The PDK used here is IHP SG13G2 with a modified .lib file: the timing, capacitance and power values were changed, while the .lef, .gds and wire RC files are unchanged. All results below are for the modified .lib, and differ from what the original PDK gives.

[src/rtl/ifft_seq_ctrl.sv]
// ifft_seq_ctrl: address and strobe sequencer for the 16-point radix-2 DIF IFFT.
// Issues one butterfly per cycle over four stages, delays the write strobes by
// LAT cycles to line up with the butterfly pipeline, then unloads the in-place
// memory in bit-reversed order and pulses done.
module ifft_seq_ctrl #(
    parameter int LAT = 3
) (
    input  logic       clk,
    input  logic       rst_n,
    input  logic       start,
    output logic       busy,
    output logic       done,
    output logic [1:0] stage,
    output logic       rd_en,
    output logic [3:0] rd_addr_top,
    output logic [3:0] rd_addr_bot,
    output logic [3:0] tf_addr,
    output logic       wr_en,
    output logic [3:0] wr_addr_top,
    output logic [3:0] wr_addr_bot,
    output logic       out_rd_en,
    output logic [3:0] out_rd_addr,
    output logic       out_last
);

    // A pipeline latency outside 1..8 does not fit the drain counter.
    if (LAT < 1 || LAT > 8) begin : g_lat_error
        $error("ifft_seq_ctrl: LAT must be in 1..8");
    end

    typedef enum logic [2:0] {
        S_IDLE,
        S_RUN,
        S_DRAIN,
        S_UNLOAD,
        S_DONE
    } state_t;

    // One slot of the write delay line: strobe plus both result addresses.
    typedef struct packed {
        logic       en;
        logic [3:0] top;
        logic [3:0] bot;
    } wr_slot_t;

    state_t     state, nxt_state;
    logic [2:0] bfly, nxt_bfly;
    logic [1:0] nxt_stage;
    logic [2:0] drain_cnt, nxt_drain_cnt;
    logic [3:0] out_idx, nxt_out_idx;

    // Butterfly addressing for the upcoming cycle.
    logic [3:0] b4, half, mask, base, addr_top, addr_bot, addr_tf;

    wr_slot_t   dly [LAT];

    // Next-state and next-counter decode; outputs are registered from these.
    always_comb begin
        // NOTE: every variable gets a default first so no path leaves it unassigned, which would infer a latch.
        nxt_state     = state;
        nxt_bfly      = bfly;
        nxt_stage     = stage;
        nxt_drain_cnt = drain_cnt;
        nxt_out_idx   = out_idx;
        case (state)
            S_IDLE, S_DONE: begin
                if (start) begin
                    nxt_state = S_RUN;
                    nxt_stage = 2'd0;
                    nxt_bfly  = 3'd0;
                end else begin
                    nxt_state = S_IDLE;
                end
            end
            S_RUN: begin
                if (bfly == 3'd7) begin
                    nxt_state     = S_DRAIN;
                    nxt_drain_cnt = 3'd0;
                end else begin
                    nxt_bfly = bfly + 3'd1;
                end
            end
            S_DRAIN: begin
                // The last write of the stage lands in the final drain cycle;
                // the next read follows one cycle later, so no bypass is needed.
                if (drain_cnt == 3'(LAT - 1)) begin
                    if (stage == 2'd3) begin
                        nxt_state   = S_UNLOAD;
                        nxt_stage   = 2'd0;
                        nxt_out_idx = 4'd0;
                    end else begin
                        nxt_state = S_RUN;
                        nxt_stage = stage + 2'd1;
                        nxt_bfly  = 3'd0;
                    end
                end else begin
                    nxt_drain_cnt = drain_cnt + 3'd1;
                end
            end
            S_UNLOAD: begin
                if (out_idx == 4'd15) begin
                    nxt_state = S_DONE;
                end else begin
                    nxt_out_idx = out_idx + 4'd1;
                end
            end
            default: nxt_state = S_IDLE;
        endcase
    end

    // Operand and twiddle addresses for butterfly nxt_bfly of stage nxt_stage.
    always_comb begin
        b4   = {1'b0, nxt_bfly};
        half = 4'd8 >> nxt_stage;
        mask = half - 4'd1;
        case (nxt_stage)
            2'd0:    base = 4'd0;
            2'd1:    base = 4'd8;
            2'd2:    base = 4'd12;
            default: base = 4'd14;
        endcase
        // Group index shifted up to the group's start, plus offset within group.
        addr_top = ((b4 >> (2'd3 - nxt_stage)) << (3'd4 - {1'b0, nxt_stage})) | (b4 & mask);
        addr_bot = addr_top + half;
        addr_tf  = base + (b4 & mask);
    end

    // State, counters and all registered outputs.
    always_ff @(posedge clk or negedge rst_n) begin
        if (!rst_n) begin
            state       <= S_IDLE;
            bfly        <= 3'd0;
            stage       <= 2'd0;
            drain_cnt   <= 3'd0;
            out_idx     <= 4'd0;
            busy        <= 1'b0;
            done        <= 1'b0;
            rd_en       <= 1'b0;
            rd_addr_top <= 4'd0;
            rd_addr_bot <= 4'd0;
            tf_addr     <= 4'd0;
            out_rd_en   <= 1'b0;
            out_rd_addr <= 4'd0;
            out_last    <= 1'b0;
        end else begin
            // NOTE: sequential state uses non-blocking assignments so every register samples pre-edge values.
            state       <= nxt_state;
            bfly        <= nxt_bfly;
            stage       <= nxt_stage;
            drain_cnt   <= nxt_drain_cnt;
            out_idx     <= nxt_out_idx;
            busy        <= (nxt_state == S_RUN) || (nxt_state == S_DRAIN) || (nxt_state == S_UNLOAD);
            done        <= (nxt_state == S_DONE);
            rd_en       <= (nxt_state == S_RUN);
            rd_addr_top <= (nxt_state == S_RUN) ? addr_top : 4'd0;
            rd_addr_bot <= (nxt_state == S_RUN) ? addr_bot : 4'd0;
            tf_addr     <= (nxt_state == S_RUN) ? addr_tf  : 4'd0;
            out_rd_en   <= (nxt_state == S_UNLOAD);
            out_rd_addr <= (nxt_state == S_UNLOAD) ?
                           {nxt_out_idx[0], nxt_out_idx[1], nxt_out_idx[2], nxt_out_idx[3]} : 4'd0;
            out_last    <= (nxt_state == S_UNLOAD) && (nxt_out_idx == 4'd15);
        end
    end

    // Write delay line: read strobe and addresses delayed by LAT cycles.
    always_ff @(posedge clk or negedge rst_n) begin
        if (!rst_n) begin
            // NOTE: this small delay line is reset deliberately so no stale write strobe escapes after reset.
            for (int i = 0; i < LAT; i++) begin
                dly[i] <= '0;
            end
        end else begin
            dly[0] <= '{en: rd_en, top: rd_addr_top, bot: rd_addr_bot};
            for (int i = 1; i < LAT; i++) begin
                dly[i] <= dly[i-1];
            end
        end
    end

    assign wr_en       = dly[LAT-1].en;
    assign wr_addr_top = dly[LAT-1].top;
    assign wr_addr_bot = dly[LAT-1].bot;

endmodule
[config.mk]
export PLATFORM = ihp-sg13g2
export DESIGN_NAME = ifft_seq_ctrl
export DESIGN_NICKNAME = d
export VERILOG_FILES = /design/src/rtl/ifft_seq_ctrl.sv
export SDC_FILE = /design/constraint.sdc
export NUM_CORES = 1
export LEC_CHECK = 0
export BUFFER_PORTS_ARGS = -buffer_cell sg13g2_buf_4
export CAP_MARGIN = 20
export CORE_ASPECT_RATIO = 0.9
export CORE_MARGIN = 20
export CORE_UTILIZATION = 45
export CTS_CLUSTER_DIAMETER = 30
export DETAILED_ROUTE_END_ITERATION = 10
export LIB_FILES = /design/modified/sg13g2_stdcell_typ_1p20V_25C.lib
export PLACE_DENSITY = 0.67
export REMOVE_ABC_BUFFERS = 1
export SKIP_CTS_REPAIR_TIMING = 1
export SYNTH_ARGS = -nofsm -noshare
export SYNTH_HDL_FRONTEND = slang
export SYNTH_SLANG_ARGS = --single-unit
[constraint.sdc]
create_clock -name clk -period 2.3 [get_ports clk]
set_input_delay 0.345 -clock clk [delete_from_list [all_inputs] [get_ports clk]]
set_output_delay 0.345 -clock clk [all_outputs]
set_load 0.005 [all_outputs]
[ihp-sg13g2_excerpts/config.mk]
# From ihp-sg13g2/config.mk (excerpt)
# The design's config.mk overrides what is set with ?=.
export DONT_USE_CELLS += \
sg13g2_lgcp_1 \
sg13g2_sighold \
sg13g2_slgcp_1 \
sg13g2_dfrbp_2
export MIN_ROUTING_LAYER    ?= Metal2
export MAX_ROUTING_LAYER    ?= Metal5
[ihp-sg13g2_excerpts/tech.lef]
# From ihp-sg13g2/lef/sg13g2_tech.lef (excerpt)
LAYER Metal1
  TYPE ROUTING ;
  DIRECTION HORIZONTAL ;
  PITCH 0.42 ;
  WIDTH 0.16 ;
END Metal1
LAYER Metal2
  TYPE ROUTING ;
  DIRECTION VERTICAL ;
  PITCH 0.48 ;
  WIDTH 0.20 ;
END Metal2
LAYER Metal3
  TYPE ROUTING ;
  DIRECTION HORIZONTAL ;
  PITCH 0.42 ;
  WIDTH 0.20 ;
END Metal3
LAYER Metal4
  TYPE ROUTING ;
  DIRECTION VERTICAL ;
  PITCH 0.48 ;
  WIDTH 0.20 ;
END Metal4
LAYER Metal5
  TYPE ROUTING ;
  DIRECTION HORIZONTAL ;
  PITCH 0.42 ;
  WIDTH 0.20 ;
END Metal5
# From ihp-sg13g2/lef/sg13g2_stdcell.lef (excerpt)
SITE CoreSite
  CLASS CORE ;
  SIZE 0.48 BY 3.78 ;
END CoreSite
[ihp-sg13g2_excerpts/setRC.tcl]
# From ihp-sg13g2/setRC.tcl (excerpt)
# kohm/um and pF/um, for estimates until the routed wires are extracted.
set_layer_rc -layer Metal2 -resistance 2.53519E-03 -capacitance 1.69121E-04
set_layer_rc -layer Metal3 -resistance 1.54329E-03 -capacitance 1.82832E-04
set_layer_rc -layer Metal4 -resistance 6.31424E-04 -capacitance 1.66454E-04
set_layer_rc -layer Metal5 -resistance 6.84051E-04 -capacitance 8.57431E-05
set_wire_rc -signal -resistance 2.07259E-03 -capacitance 1.73072E-04
set_wire_rc -clock -resistance 2.48603E-03 -capacitance 1.44812E-04
[ihp-sg13g2_excerpts/modified/cells.lib]
/* Modified .lib (not the original IHP SG13G2 values) */
/* Excerpt of the modified library that the flow read. Cells: for some kinds of gate, the type with
   the most total area after synthesis. Some cells of the worst setup path after synthesis are
   included. Delay tables are given for some arcs of that path, cut to the rows and columns near its
   slews and loads. The other tables are samples, cut to their first index points. Everything else
   is left out. */
/* /design/modified/sg13g2_stdcell_typ_1p20V_25C.lib (modified) */
library (sg13g2_stdcell_typ_1p20V_25C) {
  delay_model : table_lookup;
  capacitive_load_unit (1,pf);
  leakage_power_unit : "1pW";
  time_unit : "1ns";
  voltage_unit : "1V";
  nom_voltage : 1.2;
  power_lut_template (POWER_7x7ds1) {
    variable_1 : input_transition_time;
    variable_2 : total_output_net_capacitance;
  }
  lu_table_template (TIMING_DELAY_7x7ds1) {
    variable_1 : input_net_transition;
    variable_2 : total_output_net_capacitance;
  }
  power_lut_template (passive_POWER_7x1ds1) {
    variable_1 : input_transition_time;
  }
  cell (sg13g2_a21oi_1) {
    area : 9.072;
    cell_leakage_power : 115.622;
    pin (Y) {
      direction : "output";
      function : "!((A1*A2)+B1)";
      timing () {
        related_pin : "A2";
        timing_sense : negative_unate;
        timing_type : combinational;
        cell_fall (TIMING_DELAY_7x7ds1) {
          index_1 ("0.0186, 0.0966, 0.174");
          index_2 ("0.001, 0.0234");
          values ( \
            "0.0647151, 0.2046", \
            "0.107337, 0.259863", \
            "0.135355, 0.307726" \
          );
        }
      }
      internal_power () {
        related_pin : "B1";
        rise_power (POWER_7x7ds1) {
          index_1 ("0.0186, 0.0966, 0.174");
          index_2 ("0.001, 0.0234");
          values ( \
            "0.00229297, 0.00275047", \
            "0.00223219, 0.00249601", \
            "0.00238965, 0.00241774" \
          );
        }
      }
    }
    pin (A1) {
      direction : "input";
      capacitance : 0.00427977;
    }
    pin (A2) {
      direction : "input";
      capacitance : 0.00433028;
    }
    pin (B1) {
      direction : "input";
      capacitance : 0.00408717;
    }
  }
  cell (sg13g2_and4_1) {
    area : 14.5152;
    cell_leakage_power : 153.428;
    pin (X) {
      direction : "output";
      function : "(A*B*C*D)";
      timing () {
        related_pin : "A";
        timing_sense : positive_unate;
        timing_type : combinational;
        cell_rise (TIMING_DELAY_7x7ds1) {
          index_1 ("0.0186, 0.0966");
          index_2 ("0.001, 0.0234, 0.039");
          values ( \
            "0.100129, 0.173052, 0.213152", \
            "0.126597, 0.200123, 0.240152" \
          );
        }
      }
    }
    pin (A) {
      direction : "input";
      capacitance : 0.00345986;
    }
    pin (B) {
      direction : "input";
      capacitance : 0.00364385;
    }
    pin (C) {
      direction : "input";
      capacitance : 0.00363714;
    }
    pin (D) {
      direction : "input";
      capacitance : 0.00364876;
    }
  }
  cell (sg13g2_buf_1) {
    area : 7.2576;
    cell_leakage_power : 78.3251;
    pin (X) {
      direction : "output";
      function : "A";
    }
    pin (A) {
      direction : "input";
      capacitance : 0.00239919;
    }
  }
  cell (sg13g2_buf_8) {
    area : 23.5872;
    pin (X) {
      direction : "output";
      function : "A";
      timing () {
        related_pin : "A";
        timing_sense : positive_unate;
        timing_type : combinational;
        cell_fall (TIMING_DELAY_7x7ds1) {
          index_1 ("0.0186, 0.0966");
          index_2 ("0.001, 0.1872, 0.312");
          values ( \
            "0.0699753, 0.142728, 0.182375", \
            "0.11122, 0.185316, 0.225029" \
          );
        }
      }
    }
    pin (A) {
      direction : "input";
      capacitance : 0.00907973;
    }
  }
  cell (sg13g2_dfrbpq_1) {
    area : 48.9888;
    cell_leakage_power : 306.31;
    pin (Q) {
      direction : "output";
      function : "IQ";
      timing () {
        related_pin : "CLK";
        timing_sense : non_unate;
        timing_type : rising_edge;
        cell_fall (TIMING_DELAY_7x7ds1) {
          index_1 ("0.0186, 0.0966");
          index_2 ("0.001, 0.0234, 0.039");
          values ( \
            "0.161999, 0.219574, 0.255918", \
            "0.201489, 0.259196, 0.295683" \
          );
        }
      }
    }
    pin (CLK) {
      direction : "input";
      capacitance : 0.00290816;
      internal_power () {
        rise_power (passive_POWER_7x1ds1) {
          index_1 ("0.0186, 0.0966");
          values ( \
            "0.0190005, 0.0183361" \
          );
        }
      }
    }
    pin (D) {
      direction : "input";
      capacitance : 0.0014906;
    }
    pin (RESET_B) {
      direction : "input";
      capacitance : 0.00534099;
    }
    ff (IQ,IQN) {
      clear : "RESET_B'";
      clocked_on : "CLK";
      next_state : "D";
    }
  }
  cell (sg13g2_inv_1) {
    area : 5.4432;
    cell_leakage_power : 74.9738;
    pin (Y) {
      direction : "output";
      function : "!(A)";
      timing () {
        related_pin : "A";
        timing_sense : negative_unate;
        timing_type : combinational;
        cell_rise (TIMING_DELAY_7x7ds1) {
          index_1 ("0.0186, 0.0966");
          index_2 ("0.001, 0.0234");
          values ( \
            "0.0193308, 0.0798031", \
            "0.0374434, 0.119736" \
          );
        }
      }
    }
    pin (A) {
      direction : "input";
      capacitance : 0.00349829;
    }
  }
  cell (sg13g2_mux2_1) {
    area : 18.144;
    cell_leakage_power : 273.436;
    pin (X) {
      direction : "output";
      function : "(!S*A0)+(S*A1)";
      timing () {
        related_pin : "A0";
        timing_sense : positive_unate;
        timing_type : combinational;
        cell_rise (TIMING_DELAY_7x7ds1) {
          index_1 ("0.0186, 0.0966, 0.174");
          index_2 ("0.001, 0.0234");
          values ( \
            "0.0653205, 0.123709", \
            "0.0946831, 0.153347", \
            "0.114664, 0.174066" \
          );
        }
      }
    }
    pin (A0) {
      direction : "input";
      capacitance : 0.00269713;
    }
    pin (A1) {
      direction : "input";
      capacitance : 0.00279807;
    }
    pin (S) {
      direction : "input";
      capacitance : 0.0048988;
    }
  }
  cell (sg13g2_nand2_1) {
    area : 7.2576;
    cell_leakage_power : 76.3709;
    pin (Y) {
      direction : "output";
      function : "!(A*B)";
    }
    pin (A) {
      direction : "input";
      capacitance : 0.00334768;
    }
    pin (B) {
      direction : "input";
      capacitance : 0.00345462;
    }
  }
  cell (sg13g2_nand2b_2) {
    area : 14.5152;
    pin (Y) {
      direction : "output";
      function : "!(!A_N*B)";
      timing () {
        related_pin : "A_N";
        timing_sense : positive_unate;
        timing_type : combinational;
        cell_fall (TIMING_DELAY_7x7ds1) {
          index_1 ("0.0186, 0.0966, 0.174");
          index_2 ("0.001, 0.0468, 0.078");
          values ( \
            "0.0850557, 0.190115, 0.257524", \
            "0.123611, 0.228897, 0.296393", \
            "0.150024, 0.256607, 0.324126" \
          );
        }
      }
    }
    pin (A_N) {
      direction : "input";
      capacitance : 0.00255163;
    }
    pin (B) {
      direction : "input";
      capacitance : 0.00651417;
    }
  }
  cell (sg13g2_nor2_1) {
    area : 7.2576;
    cell_leakage_power : 72.1434;
    pin (Y) {
      direction : "output";
      function : "!(A+B)";
      timing () {
        related_pin : "A";
        timing_sense : negative_unate;
        timing_type : combinational;
        cell_rise (TIMING_DELAY_7x7ds1) {
          index_1 ("0.0186, 0.0966, 0.174");
          index_2 ("0.001, 0.0234, 0.039");
          values ( \
            "0.0385921, 0.159084, 0.24168", \
            "0.0603618, 0.187717, 0.270591", \
            "0.0721906, 0.2127, 0.296632" \
          );
        }
      }
      internal_power () {
        related_pin : "B";
        rise_power (POWER_7x7ds1) {
          index_1 ("0.0186, 0.0966");
          index_2 ("0.001, 0.0234");
          values ( \
            "0.00251203, 0.00298187", \
            "0.00241821, 0.00269703" \
          );
        }
      }
    }
    pin (A) {
      direction : "input";
      capacitance : 0.00337515;
    }
    pin (B) {
      direction : "input";
      capacitance : 0.00324016;
    }
  }
  cell (sg13g2_o21ai_1) {
    area : 9.072;
    cell_leakage_power : 81.0496;
    pin (Y) {
      direction : "output";
      function : "!((A1+A2)*B1)";
      timing () {
        related_pin : "A1";
        timing_sense : negative_unate;
        timing_type : combinational;
        cell_rise (TIMING_DELAY_7x7ds1) {
          index_1 ("0.0186, 0.0966");
          index_2 ("0.001, 0.0234, 0.039");
          values ( \
            "0.0975886, 0.326495, 0.483237", \
            "0.139209, 0.373807, 0.530961" \
          );
        }
      }
    }
    pin (A1) {
      direction : "input";
      capacitance : 0.00498989;
    }
    pin (A2) {
      direction : "input";
      capacitance : 0.00494409;
    }
    pin (B1) {
      direction : "input";
      capacitance : 0.00475025;
    }
  }
  cell (sg13g2_or2_1) {
    area : 9.072;
    cell_leakage_power : 133.278;
    pin (X) {
      direction : "output";
      function : "(A+B)";
      timing () {
        related_pin : "A";
        timing_sense : positive_unate;
        timing_type : combinational;
        cell_rise (TIMING_DELAY_7x7ds1) {
          index_1 ("0.0186, 0.0966");
          index_2 ("0.001, 0.0234");
          values ( \
            "0.0467844, 0.101543", \
            "0.0776302, 0.132823" \
          );
        }
      }
    }
    pin (A) {
      direction : "input";
      capacitance : 0.00271563;
    }
    pin (B) {
      direction : "input";
      capacitance : 0.00252683;
    }
  }
  cell (sg13g2_xnor2_1) {
    area : 14.5152;
    cell_leakage_power : 163.604;
    pin (Y) {
      direction : "output";
      function : "!(A^B)";
      timing () {
        related_pin : "A";
        timing_sense : non_unate;
        timing_type : combinational;
        cell_rise (TIMING_DELAY_7x7ds1) {
          index_1 ("0.0186, 0.0966");
          index_2 ("0.001, 0.0234, 0.039");
          values ( \
            "0.0440608, 0.150996, 0.223841", \
            "0.0663696, 0.177052, 0.250192" \
          );
        }
      }
    }
    pin (A) {
      direction : "input";
      capacitance : 0.00719589;
    }
    pin (B) {
      direction : "input";
      capacitance : 0.00651304;
    }
  }
}
Results with the modified .lib:
# ---- Word level (Yosys, flattened, before mapping)
# Cells that the tools add are included.
dict set report op_classes {
  mux 27
  add_sub_neg 9
  n_shift 3
  bitwise_logic 2
  eq_ne 17
  reduce_logical 8
}
# operator count
set ops {}
lappend ops {{2-to-1 mux 4 bit} 7}
lappend ops {{2-to-1 mux 3 bit} 9}
lappend ops {{equality test 3 x 2 -> 1 bit (second input constant)} 5}
lappend ops {{one-hot mux 3 bit (4 select lines)} 1}
lappend ops {{one-hot mux 4 bit (3 select lines)} 1}
lappend ops {{equality test 3 bit (second input constant)} 3}
lappend ops {{one-hot mux 3 bit (3 select lines)} 1}
lappend ops {{adder 4 bit} 2}
lappend ops {{equality test 4 bit (second input constant)} 2}
lappend ops {{2-to-1 mux 2 bit} 4}
lappend ops {{one-hot mux 4 bit (2 select lines)} 1}
lappend ops {{adder 3 x 1 -> 3 bit (second input constant)} 2}
lappend ops {{equality test 3 x 1 -> 1 bit (second input constant)} 2}
lappend ops {{one-hot mux 3 bit (2 select lines)} 1}
lappend ops {{adder 4 x 1 -> 4 bit (second input constant)} 1}
lappend ops {{AND 3 x 4 -> 4 bit} 1}
lappend ops {{equality test 2 bit (second input constant)} 2}
lappend ops {{inequality test 2 bit (second input constant)} 2}
lappend ops {{OR 4 bit} 1}
lappend ops {{one-hot mux 2 bit (2 select lines)} 1}
lappend ops {{left shift 4 x 3 -> 4 bit} 1}
lappend ops {{>> shifter 3 x 2 -> 4 bit} 1}
lappend ops {{>> shifter 4 x 2 -> 4 bit (first input constant)} 1}
lappend ops {{subtractor 4 x 1 -> 4 bit (second input constant)} 1}
lappend ops {{other kinds (12)} 13}
dict set report totals {
  out_inout_bits 32
  register_bits 63
  elab_cells 89
  in_bits 3
}

# ---- Logic depth before layout (Yosys ltp)
dict set report depth {
  ltp_word 10
  mapped_depth 8
}

# ---- Worst setup path after synthesis
# Ideal clock, no wire load.
dict set report synth_timing {
  path_type {flip-flop to flip-flop}
  start {register, netlist name done}
  end {register rd_addr_top[2]}
  period_less_slack_ns 1.516
  setup_slack_ns 0.784
  t_required_ns 2.163
  setup_ns 0.137
  n_path_buf 1
  path_stages_with_launch 7
  t_arrival_ns 1.380
  path_cell_list {dfrbpq_1 nand2b_2 buf_8 a21o_1 a221oi_1 a21o_1 a21oi_1}
}
# item line
set synth_lines {}
lappend synth_lines {{end signal, assigned} 155} ;# rd_addr_top <= (nxt_state == S_RUN) ? addr_top : 4'd0;
lappend synth_lines {{end, declared} 15} ;# output logic [3:0] rd_addr_top,

# ---- Worst setup path after layout
dict set report layout_timing {
  start {register state[0]}
  end {register tf_addr[2]}
}
dict set report layout_between {
  elab_cells_between_ends 22
}
# item line
set layout_lines {}
lappend layout_lines {{start, declared} 46} ;# state_t state, nxt_state;
lappend layout_lines {{start signal, assigned} 147} ;# state <= nxt_state;
lappend layout_lines {{equality test 3 bit / zero test 3 bit (equally long branches)} 65} ;# case (state)
lappend layout_lines {{OR reduction 2 bit} 65}
lappend layout_lines {{one-hot mux 3 bit (4 select lines) *} 65}
lappend layout_lines {{via nxt_state[0]} 46}
lappend layout_lines {{equality test 3 x 1 -> 1 bit *} 157} ;# tf_addr <= (nxt_state == S_RUN) ? addr_tf : 4'd0;
lappend layout_lines {{2-to-1 mux 4 bit *} 157}
lappend layout_lines {{end signal, assigned} 157}
lappend layout_lines {{end, declared} 17} ;# output logic [3:0] tf_addr,
# The timed path passes the listed nets; every way through them passes the cells marked *.
# A chain may end at the register's enable or synchronous reset.

# ---- Cells and area after synthesis, for the excerpt's cell types
# cell count area_um2
set synth_cells_by_type {}
lappend synth_cells_by_type {dfrbpq_1 61 2988.3}
lappend synth_cells_by_type {a21oi_1 14 127.0}
lappend synth_cells_by_type {nor2_1 15 108.9}
lappend synth_cells_by_type {nand2_1 13 94.3}
lappend synth_cells_by_type {inv_1 17 92.5}
lappend synth_cells_by_type {buf_1 11 79.8}
lappend synth_cells_by_type {and4_1 5 72.6}
lappend synth_cells_by_type {mux2_1 4 72.6}
lappend synth_cells_by_type {o21ai_1 5 45.4}
lappend synth_cells_by_type {or2_1 5 45.4}
lappend synth_cells_by_type {nand2b_2 2 29.0}
lappend synth_cells_by_type {buf_8 1 23.6}
lappend synth_cells_by_type {xnor2_1 1 14.5}
lappend synth_cells_by_type {{other types (19)} 57 634.9}
lappend synth_cells_by_type {total 211 4428.8}

# ---- Cell delays on the worst setup path before layout
# Ideal clock, no wire load.
dict set report synth_path_start {
  path_type {flip-flop to flip-flop}
  launch_clk_at_ns 0.0000
}
# cell pins edge_in_out input_slew_ns load_pF arc_delay_ns t_out_ns
set synth_arcs {}
lappend synth_arcs {dfrbpq_1 {CLK -> Q} {rise -> fall} 0.0000 0.0226 0.2081 0.2081}
lappend synth_arcs {nand2b_2 {A_N -> Y} {fall -> fall} 0.0803 0.0089 0.1338 0.3419}
lappend synth_arcs {buf_8 {A -> X} {fall -> fall} 0.0542 0.0332 0.1015 0.4434}
lappend synth_arcs {a21o_1 {A1 -> X} {fall -> fall} 0.0323 0.0084 0.1753 0.6187}
lappend synth_arcs {a221oi_1 {A1 -> Y} {fall -> rise} 0.0648 0.0188 0.4203 1.0390}
lappend synth_arcs {a21o_1 {B1 -> X} {rise -> rise} 0.4444 0.0044 0.2438 1.2828}
lappend synth_arcs {a21oi_1 {A2 -> Y} {rise -> fall} 0.0713 0.0015 0.0968 1.3796}
dict set report synth_capture {
  t_arrival_ns 1.3796
  t_required_ns 2.1632
  setup_slack_ns 0.7836
}

Results with the modified .lib:
==> results.cfg <==
[cells_and_area]
syn2layout_area_growth_pct = 20.6
fillers = 494
drive_gt1_share_pct = 22.4
multi_input_area_sq_mm = 0.00122
seqCellArea_sq_mm = 0.00299
num_antenna_cells = 0
layout.nets = 270
final_area_sq_mm = 0.00534

[global_routing]
antenna_found_initial = 0
grtUsageTotal_pct = 5.27
grt_pass1_vias = 1750
grt_remaining_overflow = 0
grt_max_degree = 17
grt_pass1_wl_microns = 11200

[die]
nWellTaps = 0
fp.dieArea_sq_mm = 0.0194
core_sq_mm = 0.00945
start_util_pct = 46.9
die_w_microns = 145
fp.dieH_microns = 134
placementRows = 24
io-pin-count = 35

[clock_network]
ctsLongestPathBuffers = 2
cts.sinks = 61
cts_tree = built
clk_latency_ns = 0.37
path_clk_slew_ns = 0.04
cts-root-buf = buf_4
numCtsBuffers = 17
ctsHtreeMaxLevel = 4

[yosys]
yosys_warnings = 1
ys_ff_latch = 61
syn_avg_cell_area_sq_um = 21.0
yosysSeqAreaShare_pct = 67.5
syn_inst = 211
ys_types = 32
netlist_area_sq_mm = 0.00443

[route]
route.metal3.wl_microns = 3040
wl_per_cell_microns = 25.2
drc = 0
vias_per_cell = 6.18
first_pass_iters = 4
routed-wl-metal4_microns = 96
num_vias = 1655
ant_nets = 0
routed_wl_microns = 6760
dr.first_iter.drc_count = 101
wl_metal2_microns = 3630

[pwr]
power_frac_seq_pct = 64.2
swShare_pct = 17.5
ir_worst_vdd_v = 0.00878
power_frac_comb_pct = 19.1
p_leak_nw = 343
intPower_mw = 4.50
p_sw_mw = 0.956
p_clk_share_pct = 16.6
powerDensity_mw_per_mm2 = 1020

[placement]
placed_area_sq_mm = 0.00492
hpwl_microns = 4970
port_buffers = 34
gp_congestion = 0.501

[timing]
skew_ns = 0.00371
worstMarginPinSlew_ns = 0.593
fmax_ghz = 0.553
setup_violations = 0
setup_tns_ns = 0
drv_fanout = 1
timing.hold.ws_ns = 0.204
hold_viol = 0
min_period_ns = 1.81
slew_headroom_pct = 76.4
finalCritPeriodShare_pct = 78.7
rsz0062_at_grt = no
drv_slew = 0

[critical_path]
rr_startpoint = state[0]
crit_start = state[0]
cp-end-kind = flip-flop
arrival_ns = 2.03
start_kind = flip-flop
worst_ep_required_time_ns = 2.52
cp_max_fo = 8
crit_type = flip-flop to flip-flop

[worst_hold_path]
hold_start = dly[23]
hold_path_class = flip-flop to flip-flop

[status]
status = finished with violations
violations = fanout limit

[run]
max_cap_viol_count = 0
## power groups by stage
stage,registers (mW),logic (mW),clock network [mW]
floorplan,3.52,0.610,0
global placement,3.52,1.04,0
detailed placement,3.53,1.05,0
CTS,3.50,1.06,0.926
global route,3.53,1.15,0.971
finish,3.50,1.04,0.907
## worst max-delay path: stages (launching register included)
cell and delay, ns:
dfrbpq_1 0.24, buf_1 0.22, buf_1 0.20, nand3b_1 0.13
nor2_1 0.10, nor4_2 0.08, inv_1 0.11, nand2_1 0.23
buf_1 0.21, a21oi_1 0.14
## cell usage in the layout, fill, tap and decap left out, types with 2 or more instances in the layout
master	Yosys	layout
buf_4	0	35
o21ai_1	5	5
mux2_1	4	4
a22oi_1	3	3
dfrbpq_1	61	61
and4_1	5	5
nand3b_1	4	4
buf_8	1	16
inv_1	17	17
a21oi_1	14	14
nand2b_1	3	3
a21o_1	3	3
nand3_1	2	2
nor3_1	8	8
and2_1	5	5
or2_1	5	5
buf_1	11	18
or3_1	3	3
and3_1	2	2
nand2_1	13	13
nand4_1	3	3
nand2b_2	2	2
nor4_1	3	3
nor2_1	15	15
a221oi_1	5	5
buf_2	3	3
nor2b_1	5	5
## synth_stat cells (all sizes together)
cell    number  area (sq um)
or2          5          45.4
and2         5          45.4
dfrbpq      61          2990
inv         17          92.5
nand3        2          18.1
a21o         3          38.1
a221oi       5          72.6
nor4         4          54.4
nand2       13          94.3
nand3b       4          50.8
and3         3          38.1
buf         15           131
or3          3          38.1
a22oi        3          32.5
or4          1          14.5
nor2        15           109
nor3         8          72.6
nor2b        6          58.1
xnor2        1          14.5
and4         5          72.6
nand2b       5          56.2
mux2         4          72.6
a21oi       15           142
nand4        3          32.7
o21ai        5          45.4
## per-stage QoR
stage,power [mW],util (%),instances,worst slack (ns)
final,5.45,56.5,268,0.490
after global routing,5.65,56.5,268,0.321
after CTS,5.49,56.5,268,0.514
after detailed placement,4.58,52.1,248,0.465
after global placement,4.56,52.1,248,0.543
after floorplan,4.13,-,196,0.624
## final cells by class
class	instances	area share, %
clock buffer	20	7.85
multi-input combinational	118	22.8
timing repair buffer	52	11.7
inverter	17	1.73
sequential	61	55.9
## state kept, by name (all words and copies together), names as in the netlist
signal	count
bfly	3
busy	1
dly	18
done	1
drain_cnt	3
out_idx	4
out_last	1
out_rd_addr	4
out_rd_en	1
rd_addr_bot	4
rd_addr_top	3
rd_en	1
stage	2
state	2
tf_addr	4
wr_addr_bot	4
wr_addr_top	4
wr_en	1
## kinds of logic after synthesis
family	share of synthesized area (%)
buffers and inverters	5.04
flip-flops	67.5
XOR/XNOR	0.328
AND/OR/NAND/NOR	18.1
AO/OA/AOI/OAI	7.45
multiplexers	1.64
## metal layers
layer   track usage, %  vias to the layer above  part of all wire [%]
Metal1               -                      873                     -
Metal4               0                        0                   1.4
Metal2            13.2                      765                    54
Metal3            8.50                       17                    45
Metal5               0                        -                     0
## path summary, 6_finish.rpt
check	end	slack, ns	depth (start not counted)
min	dly[14]	0.20	0
min reg2reg	dly[14]	0.20	0
max reg2reg	tf_addr[2]	0.49	9
max	tf_addr[2]	0.49	9
min in group asynchronous	state[1]	0.21	1
max in group asynchronous	dly[9]	1.49	3
No activity file was read; power rests on OpenSTA's default activity.
